File: config.mk
export PLATFORM = asap7
export DESIGN_NAME = multiexp_kernel_ctrl
export DESIGN_NICKNAME = d
export VERILOG_FILES = /design/src/rtl/multiexp_kernel_ctrl.sv
export SDC_FILE = /design/constraint.sdc
export NUM_CORES = 1
export LEC_CHECK = 0
export ABC_AREA = 1
export BUFFER_PORTS_ARGS = -buffer_cell BUFx2_ASAP7_75t_R
export CELL_PAD_IN_SITES_DETAIL_PLACEMENT = 1
export CELL_PAD_IN_SITES_GLOBAL_PLACEMENT = 2
export CORE_MARGIN = 2
export CORE_UTILIZATION = 29
export CORNER = TC
export DETAILED_ROUTE_END_ITERATION = 10
export PLACE_DENSITY = 0.77
export SKIP_CTS_REPAIR_TIMING = 1
export SYNTH_ARGS = -nofsm -noshare
export SYNTH_HDL_FRONTEND = slang
export SYNTH_SLANG_ARGS = --single-unit
export TNS_END_PERCENT = 1
File: constraint.sdc
# times in ps, capacitances in fF
create_clock -name ap_clk -period 1010 [get_ports ap_clk]
set_input_delay 151.5 -clock ap_clk [delete_from_list [all_inputs] [get_ports ap_clk]]
set_output_delay 151.5 -clock ap_clk [all_outputs]
set_load 1 [all_outputs]
File: src/rtl/multiexp_kernel_ctrl.sv
// Kernel-level control sequencer for the multiexp accelerator: host start/idle/ready/done
// handshake (ap_ctrl_hs or ap_ctrl_chain), argument latching and per-channel byte counts.
module multiexp_kernel_ctrl #(
    parameter int                        NUM_RD_CH     = 2,
    parameter int                        NUM_DONE      = 1,
    parameter logic [32*NUM_RD_CH-1:0]   RD_ELEM_BYTES = {32'd32, 32'd64},
    parameter int                        XFER_W        = 64,
    parameter bit                        CTRL_CHAIN    = 1'b1
) (
    input  logic                          ap_clk,
    input  logic                          ap_rst_n,
    input  logic                          ap_start,
    input  logic                          ap_continue,
    output logic                          ap_idle,
    output logic                          ap_ready,
    output logic                          ap_done,
    input  logic [63:0]                   num_in,
    input  logic [64*NUM_RD_CH-1:0]       base_addr,
    output logic                          o_start,
    output logic [63:0]                   o_num_in,
    output logic [64*NUM_RD_CH-1:0]       o_addr,
    output logic [XFER_W*NUM_RD_CH-1:0]   o_xfer_bytes,
    input  logic [NUM_DONE-1:0]           i_done,
    output logic                          o_err,
    output logic [31:0]                   o_busy_cycles
);

    localparam int PROD_W = 96;

    typedef enum logic [2:0] {
        S_IDLE,
        S_LATCH,
        S_START,
        S_RUN,
        S_DONE
    } state_t;

    state_t                        state;
    state_t                        state_nx;
    logic [1:0]                    rst_sync;
    logic                          rst_n;
    logic [NUM_DONE-1:0]           done_sticky;
    logic                          done_all;
    logic                          any_ovf;
    logic                          num_zero;
    logic [PROD_W-1:0]             prod [NUM_RD_CH];
    logic [XFER_W*NUM_RD_CH-1:0]   xfer_nx;

    function automatic logic [31:0] sat_inc(input logic [31:0] v);
        return (&v) ? v : v + 32'd1;
    endfunction

    // Reset asserts immediately but releases two clocks after ap_rst_n rises.
    always_ff @(posedge ap_clk or negedge ap_rst_n) begin
        if (!ap_rst_n) begin
            rst_sync <= 2'b00;
        end else begin
            rst_sync <= {rst_sync[0], 1'b1};
        end
    end

    assign rst_n = rst_sync[1];

    // Byte counts are formed from the already-latched element count during LATCH.
    always_comb begin
        any_ovf = 1'b0;
        xfer_nx = '0;
        for (int k = 0; k < NUM_RD_CH; k++) begin
            prod[k] = PROD_W'(o_num_in) * PROD_W'(RD_ELEM_BYTES[32*k +: 32]);
            xfer_nx[XFER_W*k +: XFER_W] = prod[k][XFER_W-1:0];
            for (int b = 0; b < PROD_W; b++) begin
                if (b >= XFER_W && prod[k][b]) begin
                    any_ovf = 1'b1;
                end
            end
        end
    end

    assign num_zero = (o_num_in == 64'd0);
    assign done_all = &(done_sticky | i_done);

    always_comb begin
        state_nx = state;
        case (state)
            S_IDLE:  if (ap_start) state_nx = S_LATCH;
            S_LATCH: state_nx = (any_ovf || num_zero) ? S_DONE : S_START;
            S_START,
            S_RUN:   state_nx = done_all ? S_DONE : S_RUN;
            S_DONE:  if (!CTRL_CHAIN || ap_continue) state_nx = S_IDLE;
            default: state_nx = S_IDLE;
        endcase
    end

    // Handshake outputs are registered copies of the state being entered.
    always_ff @(posedge ap_clk or negedge rst_n) begin
        if (!rst_n) begin
            state    <= S_IDLE;
            ap_idle  <= 1'b1;
            ap_ready <= 1'b0;
            ap_done  <= 1'b0;
            o_start  <= 1'b0;
        end else begin
            state    <= state_nx;
            ap_idle  <= (state_nx == S_IDLE);
            ap_ready <= (state == S_LATCH);
            ap_done  <= (state_nx == S_DONE);
            o_start  <= (state_nx == S_START);
        end
    end

    always_ff @(posedge ap_clk or negedge rst_n) begin
        if (!rst_n) begin
            o_num_in      <= '0;
            o_addr        <= '0;
            o_xfer_bytes  <= '0;
            o_err         <= 1'b0;
            o_busy_cycles <= '0;
            done_sticky   <= '0;
        end else begin
            case (state)
                S_IDLE: begin
                    if (ap_start) begin
                        o_num_in      <= num_in;
                        o_addr        <= base_addr;
                        o_err         <= 1'b0;
                        o_busy_cycles <= '0;
                        done_sticky   <= '0;
                    end
                end
                S_LATCH: begin
                    o_xfer_bytes <= xfer_nx;
                    o_err        <= any_ovf;
                end
                S_START,
                S_RUN: begin
                    done_sticky   <= done_sticky | i_done;
                    o_busy_cycles <= sat_inc(o_busy_cycles);
                end
                default: begin
                end
            endcase
        end
    end

endmodule

==> flow_metrics.py, run 1 <==
metrics = {
    "global_route": {
        "grt_usage_pct": 7.902,
        "overflow": 0,
        "grt_max_degree": 182,
        "grt_pass1_wl_mm": 9.167,
        "grt_pass1_vias": 14678,
    },
    "synthesis": {
        "yosysTopAreaCellShare_pct": 55.08,
        "syn_avg_cell_area_um2": 0.1389,
        "ys_warn_count": 1,
        "synth.cell_area_um2": 201.7,
        "synth_area_leader_cell": "DFFASRHQNx1",
        "yosys-top-cells-area": "DFFASRHQNx1 (55%), NOR2x1 (12%), AO21x1 (11%), INVx1 (6.6%), BUFx2 (4.6%)",
        "ys_types": 26,
        "ys_seq_area_share_pct": 55.08,
        "async_flop_share_pct": 100.0,
        "ys.flop_type": "DFFASRHQNx1",
        "ys_seq_elements": 293,
        "synthCells": 1452,
    },
    "floorplanning": {
        "core_area_um2": 688.7,
        "start_util_pct": 29.28,
        "fp.dieH_um": 30.37,
        "io_pins": 554,
        "dieWidth_um": 30.37,
        "rows": 97,
        "die-area_um2": 922.3,
    },
    "placement": {
        "place_congestion": 0.5786,
        "port_buffers": 542,
        "dp_hpwl_mm": 5.035,
    },
    "pwr": {
        "switchingPower_mw": 0.6176,
        "p_int_mw": 1.035,
        "swShare_pct": 37.38,
        "comb_power_share_pct": 44.4,
        "ir_worst_vdd_mv": 2.693,
        "seqPwrFrac_pct": 39.0,
        "p_per_area_mw_per_mm2": 6281,
        "p_clk_share_pct": 16.6,
        "power_mw": 1.652,
        "p_leak_nw": 169.2,
    },
    "clock_network": {
        "cts_made_buffers": 19,
        "path_clk_slew_ps": 16,
        "cts_sinks": 293,
        "clock_latency_ps": 91,
        "clock-root-buffer": "BUFx8",
        "cts_tree": "built",
        "cts_buffer_depth": 3,
        "htreeDepth": 1,
    },
    "worst_hold_path": {
        "hold_class": "flop to flop",
    },
    "outcome": {
        "outcome": "complete, no violations",
    },
    "finish": {
        "n_fill_cell": 4353,
        "area_growth_pct": 30.45,
        "multi_input_area_um2": 67.37,
        "layout_commonest_cell": "BUFx2",
        "final_cell_mix": "BUFx2 (546), INVx1 (304), TIEHIx1 (294), DFFASRHQNx1 (293), NOR2x1 (286)",
        "nets": 2399,
        "final_util_pct": 38.20,
        "n_antenna_cell": 0,
        "ff_latch_area_um2": 111.1,
        "drive_gt1_share_pct": 27.97,
    },
    "route": {
        "drt_iter0_drc": 346,
        "routed_via_density": 6.057,
        "antenna_left": 0,
        "wl_per_cell_um": 2.563,
        "drt_pass1_iterations": 5,
        "vias": 14877,
        "drc": 0,
        "wirelength_mm": 6.295,
    },
    "worst_setup_path": {
        "required_ps": 1076,
        "arrival_ps": 490,
        "start_kind": "flop",
        "crit_top_cell": "NOR2x1",
        "slowest_delay_ps": 74,
        "rrSetupSlack_ps": 586,
        "cp_max_fo": 114,
        "cp-end-kind": "flop",
        "cp_slowest_cell": "DFFASRHQNx1",
        "path_class": "flop to flop",
        "cp_cell_sequence": "NAND2x1 -> NOR2x1 -> BUFx10 -> BUFx24 -> NOR2x1 -> AO21x1",
    },
    "sta": {
        "setup_viol": 0,
        "fin_worst_skew_ps": 9.994,
        "rsz0062_at_grt": "false",
        "fmax_mhz": 2358,
        "hold_viol": 0,
        "max_slew_margin_pct": 23.63,
        "tns_ps": 0,
        "worstMarginPinSlew_ps": 244.4,
        "drv_slew": 0,
        "period_share_pct": 41.98,
        "period_needed_ps": 424.0,
    },
    "run": {
        "cap_violations": 0,
    },
}
[cells by family after synthesis]
kind of cell / count (synthesis) / share of synthesized area (%)
XOR/XNOR: 6 / 0.4772
AND/OR/NAND/NOR: 395 / 18.28
flip-flops: 293 / 55.08
other: 2 / 0.04338
buffers and inverters: 438 / 11.47
AO/OA/AOI/OAI: 318 / 14.65
[layout make-up]
type / count / area share (%)
tap: 243 / 2.693
clock buffer: 29 / 2.682
clock inverter: 3 / 0.1552
sequential: 293 / 42.22
inverter: 308 / 5.176
tie: 305 / 5.071
timing repair buffer: 556 / 16.39
multi-input combinational: 719 / 25.61
[cells in the mapped netlist (3+ instances only)]
master	instances
NOR3x1	5
OR3x1	10
NOR2x1	286
OA21x2	3
AOI21x1	17
OAI21x1	39
XOR2x2	6
INVx2	3
NAND2x1	37
AO21x1	258
BUFx2	128
NAND3x1	10
AND2x2	12
INVx1	305
DFFASRHQNx1	293
AND4x1	18
AND3x1	10
NAND3x2	3
[power by group through the flow]
stage               combinational [mW]  clock, mW  sequential, mW
CTS                              0.738      0.280           0.646
detailed placement               0.736          0           0.651
floorplan                        0.492          0           0.635
global route                     0.788      0.290           0.655
global placement                 0.729          0           0.649
finish                           0.734      0.274           0.644
[routing by layer]
layer  up-vias  global-route usage, %  wire length, um
M1        5513                      -                -
M2        8045                  15.45             2108
M3         979                  13.12             2481
M4         334                  6.807             1087
M5           6                  4.387              617
M6           0                      0                0
M7           -                      0                0
[state kept, by name, indices dropped and copies added, names as in the netlist]
signal	flops
o_err	1
o_busy_cycles	32
o_xfer_bytes	59
o_num_in	64
state	2
ap_idle	1
done_sticky	1
ap_ready	1
ap_done	1
o_start	1
rst_sync	2
o_addr	128
[final timing paths]
path	from	end	cells past startpoint
worst max-delay path	state[1]	o_addr[33]	6
worst min-delay path	rst_sync[0]	rst_sync[1]	1
worst max register to register	state[1]	o_addr[33]	6
worst min register to register	rst_sync[0]	rst_sync[1]	1
max in group asynchronous	rst_sync[1]	ap_idle	3
min in group asynchronous	ap_rst_n	rst_sync[0]	1
[through the flow]
step | hold WS [ps] | worst slack (ps) | instance area [um^2] | std cells
floorplan | 46.63 | 392.8 | 214.9 | 1755
global placement | 47.37 | 586.7 | 253.0 | 2418
detailed placement | 47.73 | 583.0 | 253.0 | 2418
CTS | 45.17 | 603.3 | 260.5 | 2450
global route | 44.63 | 589.1 | 263.1 | 2456
finish | 47.17 | 586.0 | 263.1 | 2456
[critical path, delay by kind of cell (launching register included)]
family	cells	cell delay (ps)
buffers and inverters	2	106
AO/OA/AOI/OAI	1	22
flip-flops	1	74
AND/OR/NAND/NOR	3	94
Power figures use the tool's default switching activity.
==> run 2, diff against run 1 <==
--- a/config.mk
+++ b/config.mk
@@ -5,15 +5,15 @@
 export SDC_FILE = /design/constraint.sdc
 export NUM_CORES = 1
 export LEC_CHECK = 0
-export ABC_AREA = 1
+export ABC_AREA = 0
 export BUFFER_PORTS_ARGS = -buffer_cell BUFx2_ASAP7_75t_R
 export CELL_PAD_IN_SITES_DETAIL_PLACEMENT = 1
 export CELL_PAD_IN_SITES_GLOBAL_PLACEMENT = 2
 export CORE_MARGIN = 2
-export CORE_UTILIZATION = 29
+export CORE_UTILIZATION = 32
 export CORNER = TC
 export DETAILED_ROUTE_END_ITERATION = 10
-export PLACE_DENSITY = 0.77
+export PLACE_DENSITY = 0.81
 export SKIP_CTS_REPAIR_TIMING = 1
 export SYNTH_ARGS = -nofsm -noshare
 export SYNTH_HDL_FRONTEND = slang
==> constraint.sdc (replaced) <==
# times in ps, capacitances in fF
create_clock -name ap_clk -period 435 [get_ports ap_clk]
set_input_delay 65.25 -clock ap_clk [delete_from_list [all_inputs] [get_ports ap_clk]]
set_output_delay 65.25 -clock ap_clk [all_outputs]
set_load 1 [all_outputs]
==> flow_metrics.py, run 2 <==
metrics = {
    "synthesis": {
        "yosysTopAreaCellShare_pct": 56.52,
        "syn_avg_cell_area_um2": 0.1402,
        "async_flop_share_pct": 100.0,
        "yosys-top-cells-area": "DFFASRHQNx1 (57%), AO21x1 (9.6%), AND2x2 (8.6%), INVx1 (6.6%), BUFx2 (5.1%)",
        "synth_most_common_cell": "INVx1",
        "ys_seq_area_share_pct": 56.52,
        "ys_warn_count": 1,
        "synth_area_leader_cell": "DFFASRHQNx1",
        "ys.flop_type": "DFFASRHQNx1",
        "synth_top_cells_by_count": "INVx1 (296), DFFASRHQNx1 (293), AO21x1 (215), AND2x2 (193), BUFx2 (137)",
        "synthCells": 1402,
        "ys_types": 33,
        "ys_seq_elements": 293,
        "synth.cell_area_um2": 196.5,
    },
    "pwr": {
        "p_clk_share_pct": 16.2,
        "switchingPower_mw": 1.364,
        "seqPwrFrac_pct": 36.2,
        "comb_power_share_pct": 47.7,
        "p_leak_nw": 176.4,
        "swShare_pct": 35.52,
        "power_mw": 3.841,
        "p_per_area_mw_per_mm2": 15110,
        "ir_worst_vdd_mv": 4.425,
        "p_int_mw": 2.476,
    },
    "finish": {
        "finalNonFillerCells": 2345,
        "final_util_pct": 41.91,
        "nets": 2349,
        "top_register": "o_addr",
        "largest_reg_flops": 128,
        "multi_input_area_um2": 61.64,
        "final_cell_mix": "BUFx2 (550), INVx1 (295), TIEHIx1 (294), DFFASRHQNx1 (293), AO21x1 (215)",
        "ff_latch_area_um2": 111.1,
        "n_fill_cell": 4005,
        "reg_top3": "o_addr x128, o_num_in x64, o_xfer_bytes x59",
        "layout_commonest_cell": "BUFx2",
        "area_growth_pct": 29.30,
        "drive_gt1_share_pct": 40.73,
        "n_antenna_cell": 0,
    },
    "route": {
        "drc": 0,
        "drt_pass1_iterations": 4,
        "drt_iter0_drc": 394,
        "vias": 15421,
        "wirelength_mm": 6.518,
        "wl_per_cell_um": 2.780,
        "antenna_left": 0,
        "routed_via_density": 6.576,
    },
    "floorplanning": {
        "fp.dieH_um": 28.78,
        "core_area_um2": 606.3,
        "die-area_um2": 828.3,
        "rows": 91,
        "dieWidth_um": 28.78,
        "io_pins": 554,
        "start_util_pct": 32.41,
    },
    "clock_network": {
        "cts_made_buffers": 18,
        "path_clk_slew_ps": 17,
        "cts_buffer_depth": 3,
        "clock_latency_ps": 89,
        "htreeDepth": 1,
        "clock-root-buffer": "BUFx8",
        "cts_tree": "built",
        "cts_sinks": 293,
    },
    "sta": {
        "drv_slew": 0,
        "max_slew_margin_pct": 10.73,
        "fin_worst_skew_ps": 8.370,
        "period_needed_ps": 411.2,
        "setup_viol": 0,
        "holdWs_ps": 6.748,
        "fmax_mhz": 2432,
        "rsz0062_at_grt": "false",
        "hold_viol": 0,
        "worstMarginPinSlew_ps": 285.7,
        "tns_ps": 0,
        "period_share_pct": 94.54,
    },
    "global_route": {
        "grt_pass1_vias": 14646,
        "grt_usage_pct": 9.048,
        "grt_max_degree": 131,
        "grt_pass1_wl_mm": 9.340,
        "overflow": 0,
    },
    "worst_setup_path": {
        "cp_slowest_cell": "DFFASRHQNx1",
        "cp_max_fo": 14,
        "required_ps": 503,
        "path_class": "flop to flop",
        "start_kind": "flop",
        "crit_top_cell": "OR5x1",
        "slowest_delay_ps": 73,
        "cp-end-kind": "flop",
        "cp_cell_sequence": "OR5x1 -> OR5x1 -> OR4x1 -> OAI22x1 -> BUFx6f -> AO21x1 -> AO22x1",
        "arrival_ps": 479,
    },
    "placement": {
        "port_buffers": 542,
        "place_congestion": 0.5658,
        "placed_cells": 2309,
        "dp_hpwl_mm": 5.048,
    },
    "outcome": {
        "outcome": "complete, no violations",
    },
    "worst_hold_path": {
        "hold_class": "input pin to flop",
    },
    "run": {
        "cap_violations": 0,
    },
}
-- run 2: per-stage QoR --
stage                     cell area [um^2]  worst slack, ps
after floorplan                      209.8            45.75
after global placement               246.5            42.29
after detailed placement             246.5            32.39
after CTS                            253.7            25.94
after global routing                 254.1            12.37
final                                254.1            23.77
-- run 2: critical path: cells and delay by family (launching register included) --
family | cells | cell delay (ps)
flops | 1 | 73
buf+inv | 1 | 37
simple gates | 3 | 185
compound gates | 3 | 89
-- run 2: cell type report --
cell class | instances | area share (%)
sequential | 293 | 43.71
multi-input combinational | 668 | 24.26
timing repair buffer | 569 | 16.70
tie | 305 | 5.250
inverter | 297 | 5.158
clock buffer | 27 | 2.691
tap | 182 | 2.089
clock inverter | 4 | 0.1377
-- run 2: logic make-up after synthesis --
group	Yosys count	share of synthesized area [%]
DFF	293	56.52
AOI/OAI and AO/OA	319	15.39
buffers and inverters	439	12.07
other	2	0.04451
xor gates and xnor gates	2	0.1632
and+or+nand+nor	347	15.81
-- run 2: power groups by stage --
stage / registers (mW) / clock network [mW] / logic, mW
CTS: 1.39 / 0.629 / 1.86
detailed placement: 1.41 / 0 / 1.85
finish: 1.39 / 0.621 / 1.83
global placement: 1.41 / 0 / 1.84
floorplan: 1.39 / 0 / 1.23
global route: 1.41 / 0.654 / 1.95
-- run 2: final timing paths --
check                                   from                end  slack, ps  depth (start not counted)
setup / recovery           o_busy_cycles[17]   o_busy_cycles[3]         24                          7
hold / removal                   ap_continue            ap_done          7                          3
setup reg to reg           o_busy_cycles[17]   o_busy_cycles[3]         24                          7
hold reg to reg                  rst_sync[0]        rst_sync[1]         49                          1
max in group asynchronous        rst_sync[1]  o_xfer_bytes[121]        159                          2
min in group asynchronous           ap_rst_n        rst_sync[0]         13                          4
-- run 2: routing by layer --
metal	wire length (um)	track usage [%]	share of wire (%)	up-vias
M2	2134	17.90	33	8443
M1	-	-	-	5477
M3	2738	16.28	42	1068
M7	0	0	0	-
M6	0	0	0	14
M4	912	5.223	14	399
M5	730	5.736	11	20
==> run 3, diff against run 2 <==
--- a/config.mk
+++ b/config.mk
@@ -13,6 +13,7 @@
 export CORE_UTILIZATION = 32
 export CORNER = TC
 export DETAILED_ROUTE_END_ITERATION = 10
+export HOLD_SLACK_MARGIN = 12.0
 export PLACE_DENSITY = 0.81
 export SKIP_CTS_REPAIR_TIMING = 1
 export SYNTH_ARGS = -nofsm -noshare
==> flow_metrics.py, run 3 (synthesized netlist as in run 2, its figures left out) <==
metrics = {
    "outcome": {
        "outcome": "complete, but fails checks",
        "violations": "max-slew violations",
    },
    "finish": {
        "reg_top3": "o_addr x128, o_num_in x64, o_xfer_bytes x59",
        "nets": 2542,
        "final_cell_mix": "BUFx2 (743), INVx1 (295), TIEHIx1 (294), DFFASRHQNx1 (293), AO21x1 (215)",
        "drive_gt1_share_pct": 45.59,
        "top_register": "o_addr",
        "final_util_pct": 44.23,
        "largest_reg_flops": 128,
        "area_growth_pct": 36.46,
        "n_antenna_cell": 0,
        "finalNonFillerCells": 2538,
        "fin_area_um2": 268.2,
        "layout_commonest_cell": "BUFx2",
    },
    "worst_setup_path": {
        "crit_start": "o_busy_cycles[17]",
        "cp_slowest_cell": "DFFASRHQNx1",
        "r2r_cells": 7,
        "reg2reg_from": "o_busy_cycles[17]",
        "crit_top_cell": "OR5x1",
        "required_ps": 503,
        "cp_cell_sequence": "OR5x1 -> OR5x1 -> OR4x1 -> OAI22x1 -> BUFx6f -> AO21x1 -> AO22x1",
        "arrival_ps": 477,
        "r2r-end": "o_busy_cycles[3]",
        "cp_max_fo": 14,
        "cp-end-kind": "flop",
        "start_kind": "flop",
        "path_class": "flop to flop",
        "slowest_delay_ps": 73,
        "endpoint": "o_busy_cycles[3]",
        "rrSetupSlack_ps": 25,
    },
    "route": {
        "drt_iter0_drc": 413,
        "antenna_left": 0,
        "vias": 16429,
        "routed_via_density": 6.473,
        "wl_per_cell_um": 2.671,
        "drt_pass1_iterations": 5,
        "drc": 0,
        "wirelength_mm": 6.779,
    },
    "clock_network": {
        "cts_made_buffers": 18,
        "cts_sinks": 293,
        "cts_buffer_depth": 3,
        "clock-root-buffer": "BUFx8",
        "cts_tree": "built",
        "path_clk_slew_ps": 16,
        "htreeDepth": 1,
        "clock_latency_ps": 87,
    },
    "pwr": {
        "p_leak_nw": 189.6,
        "p_per_area_mw_per_mm2": 14490,
        "ir_worst_vdd_mv": 4.428,
    },
    "worst_hold_path": {
        "hold_class": "input pin to flop",
    },
    "sta": {
        "drv_slew": 41,
        "period_share_pct": 94.17,
        "period_needed_ps": 409.6,
        "setup_viol": 0,
        "hold_viol": 0,
        "worstMarginPinSlew_ps": 349.9,
        "tns_ps": 0,
        "fmax_mhz": 2441,
        "fin_ws_ps": 25.36,
        "fin_worst_skew_ps": 8.086,
        "max_slew_margin_pct": -9.358,
        "rsz0062_at_grt": "false",
    },
    "global_route": {
        "overflow": 0,
        "grt_pass1_wl_mm": 9.340,
        "grt_pass1_vias": 14646,
        "grt_usage_pct": 9.048,
        "grt_max_degree": 131,
    },
    "floorplanning": {
        "rows": 91,
        "fp.dieH_um": 28.78,
        "start_util_pct": 32.41,
        "dieWidth_um": 28.78,
        "die-area_um2": 828.3,
        "core_area_um2": 606.3,
        "io_pins": 554,
    },
    "placement": {
        "placed_cells": 2309,
        "dp_hpwl_mm": 5.048,
        "port_buffers": 542,
        "place_congestion": 0.5658,
        "pre_cts_slack_ps": 32.39,
        "place_area_um2": 246.5,
    },
    "run": {
        "cap_violations": 0,
    },
}
-- run 3: area by class of cell --
cell class              count  area [um^2]
multi-input cells         668        61.64
well taps                 182        5.307
clock buffers              27        6.838
tie cells                 305        13.34
fillers                  4104        338.2
flip-flops and latches    293        111.1
clock inverters             4       0.3499
repair buffers            762        56.51
inverters                 297        13.11
-- run 3: worst min path at each step --
stage / from / end / cells past startpoint
detailed placement: rst_sync[0] / rst_sync[1] / 1
global route: base_addr[127] / o_addr[127] / 3
floorplan: ap_rst_n / rst_sync[0] / 0
global placement: rst_sync[0] / rst_sync[1] / 1
finish: base_addr[127] / o_addr[127] / 3
CTS: ap_rst_n / rst_sync[0] / 1
-- run 3: stage by stage --
stage | total power, mW | hold WS [ps]
global route | 4.051 | 12.11
finish | 3.886 | 16.95
detailed placement | 3.262 | 50.23
global placement | 3.247 | 47.81
floorplan | 2.620 | 44.09
CTS | 3.885 | -40.13
-- run 3: power breakdown --
group          switching, mW  internal, mW
combinational          0.963         0.911
clock                  0.290         0.331
sequential             0.134          1.26
total                   1.39          2.50
-- run 3: per-layer routing --
layer	wire (um)	up-vias	GRT usage, %
M1	-	5863	-
M2	2282	8943	17.90
M3	3024	1184	16.28
M4	871	411	5.223
M5	599	16	5.736
M6	0	12	0
M7	0	-	0
-- run 3: critical path, delay by kind of cell, from the launching register on --
family	cells	cell delay, ps
buffers and inverters	1	37
and+or+nand+nor	3	184
AOI/OAI and AO/OA	3	89
DFF	1	73
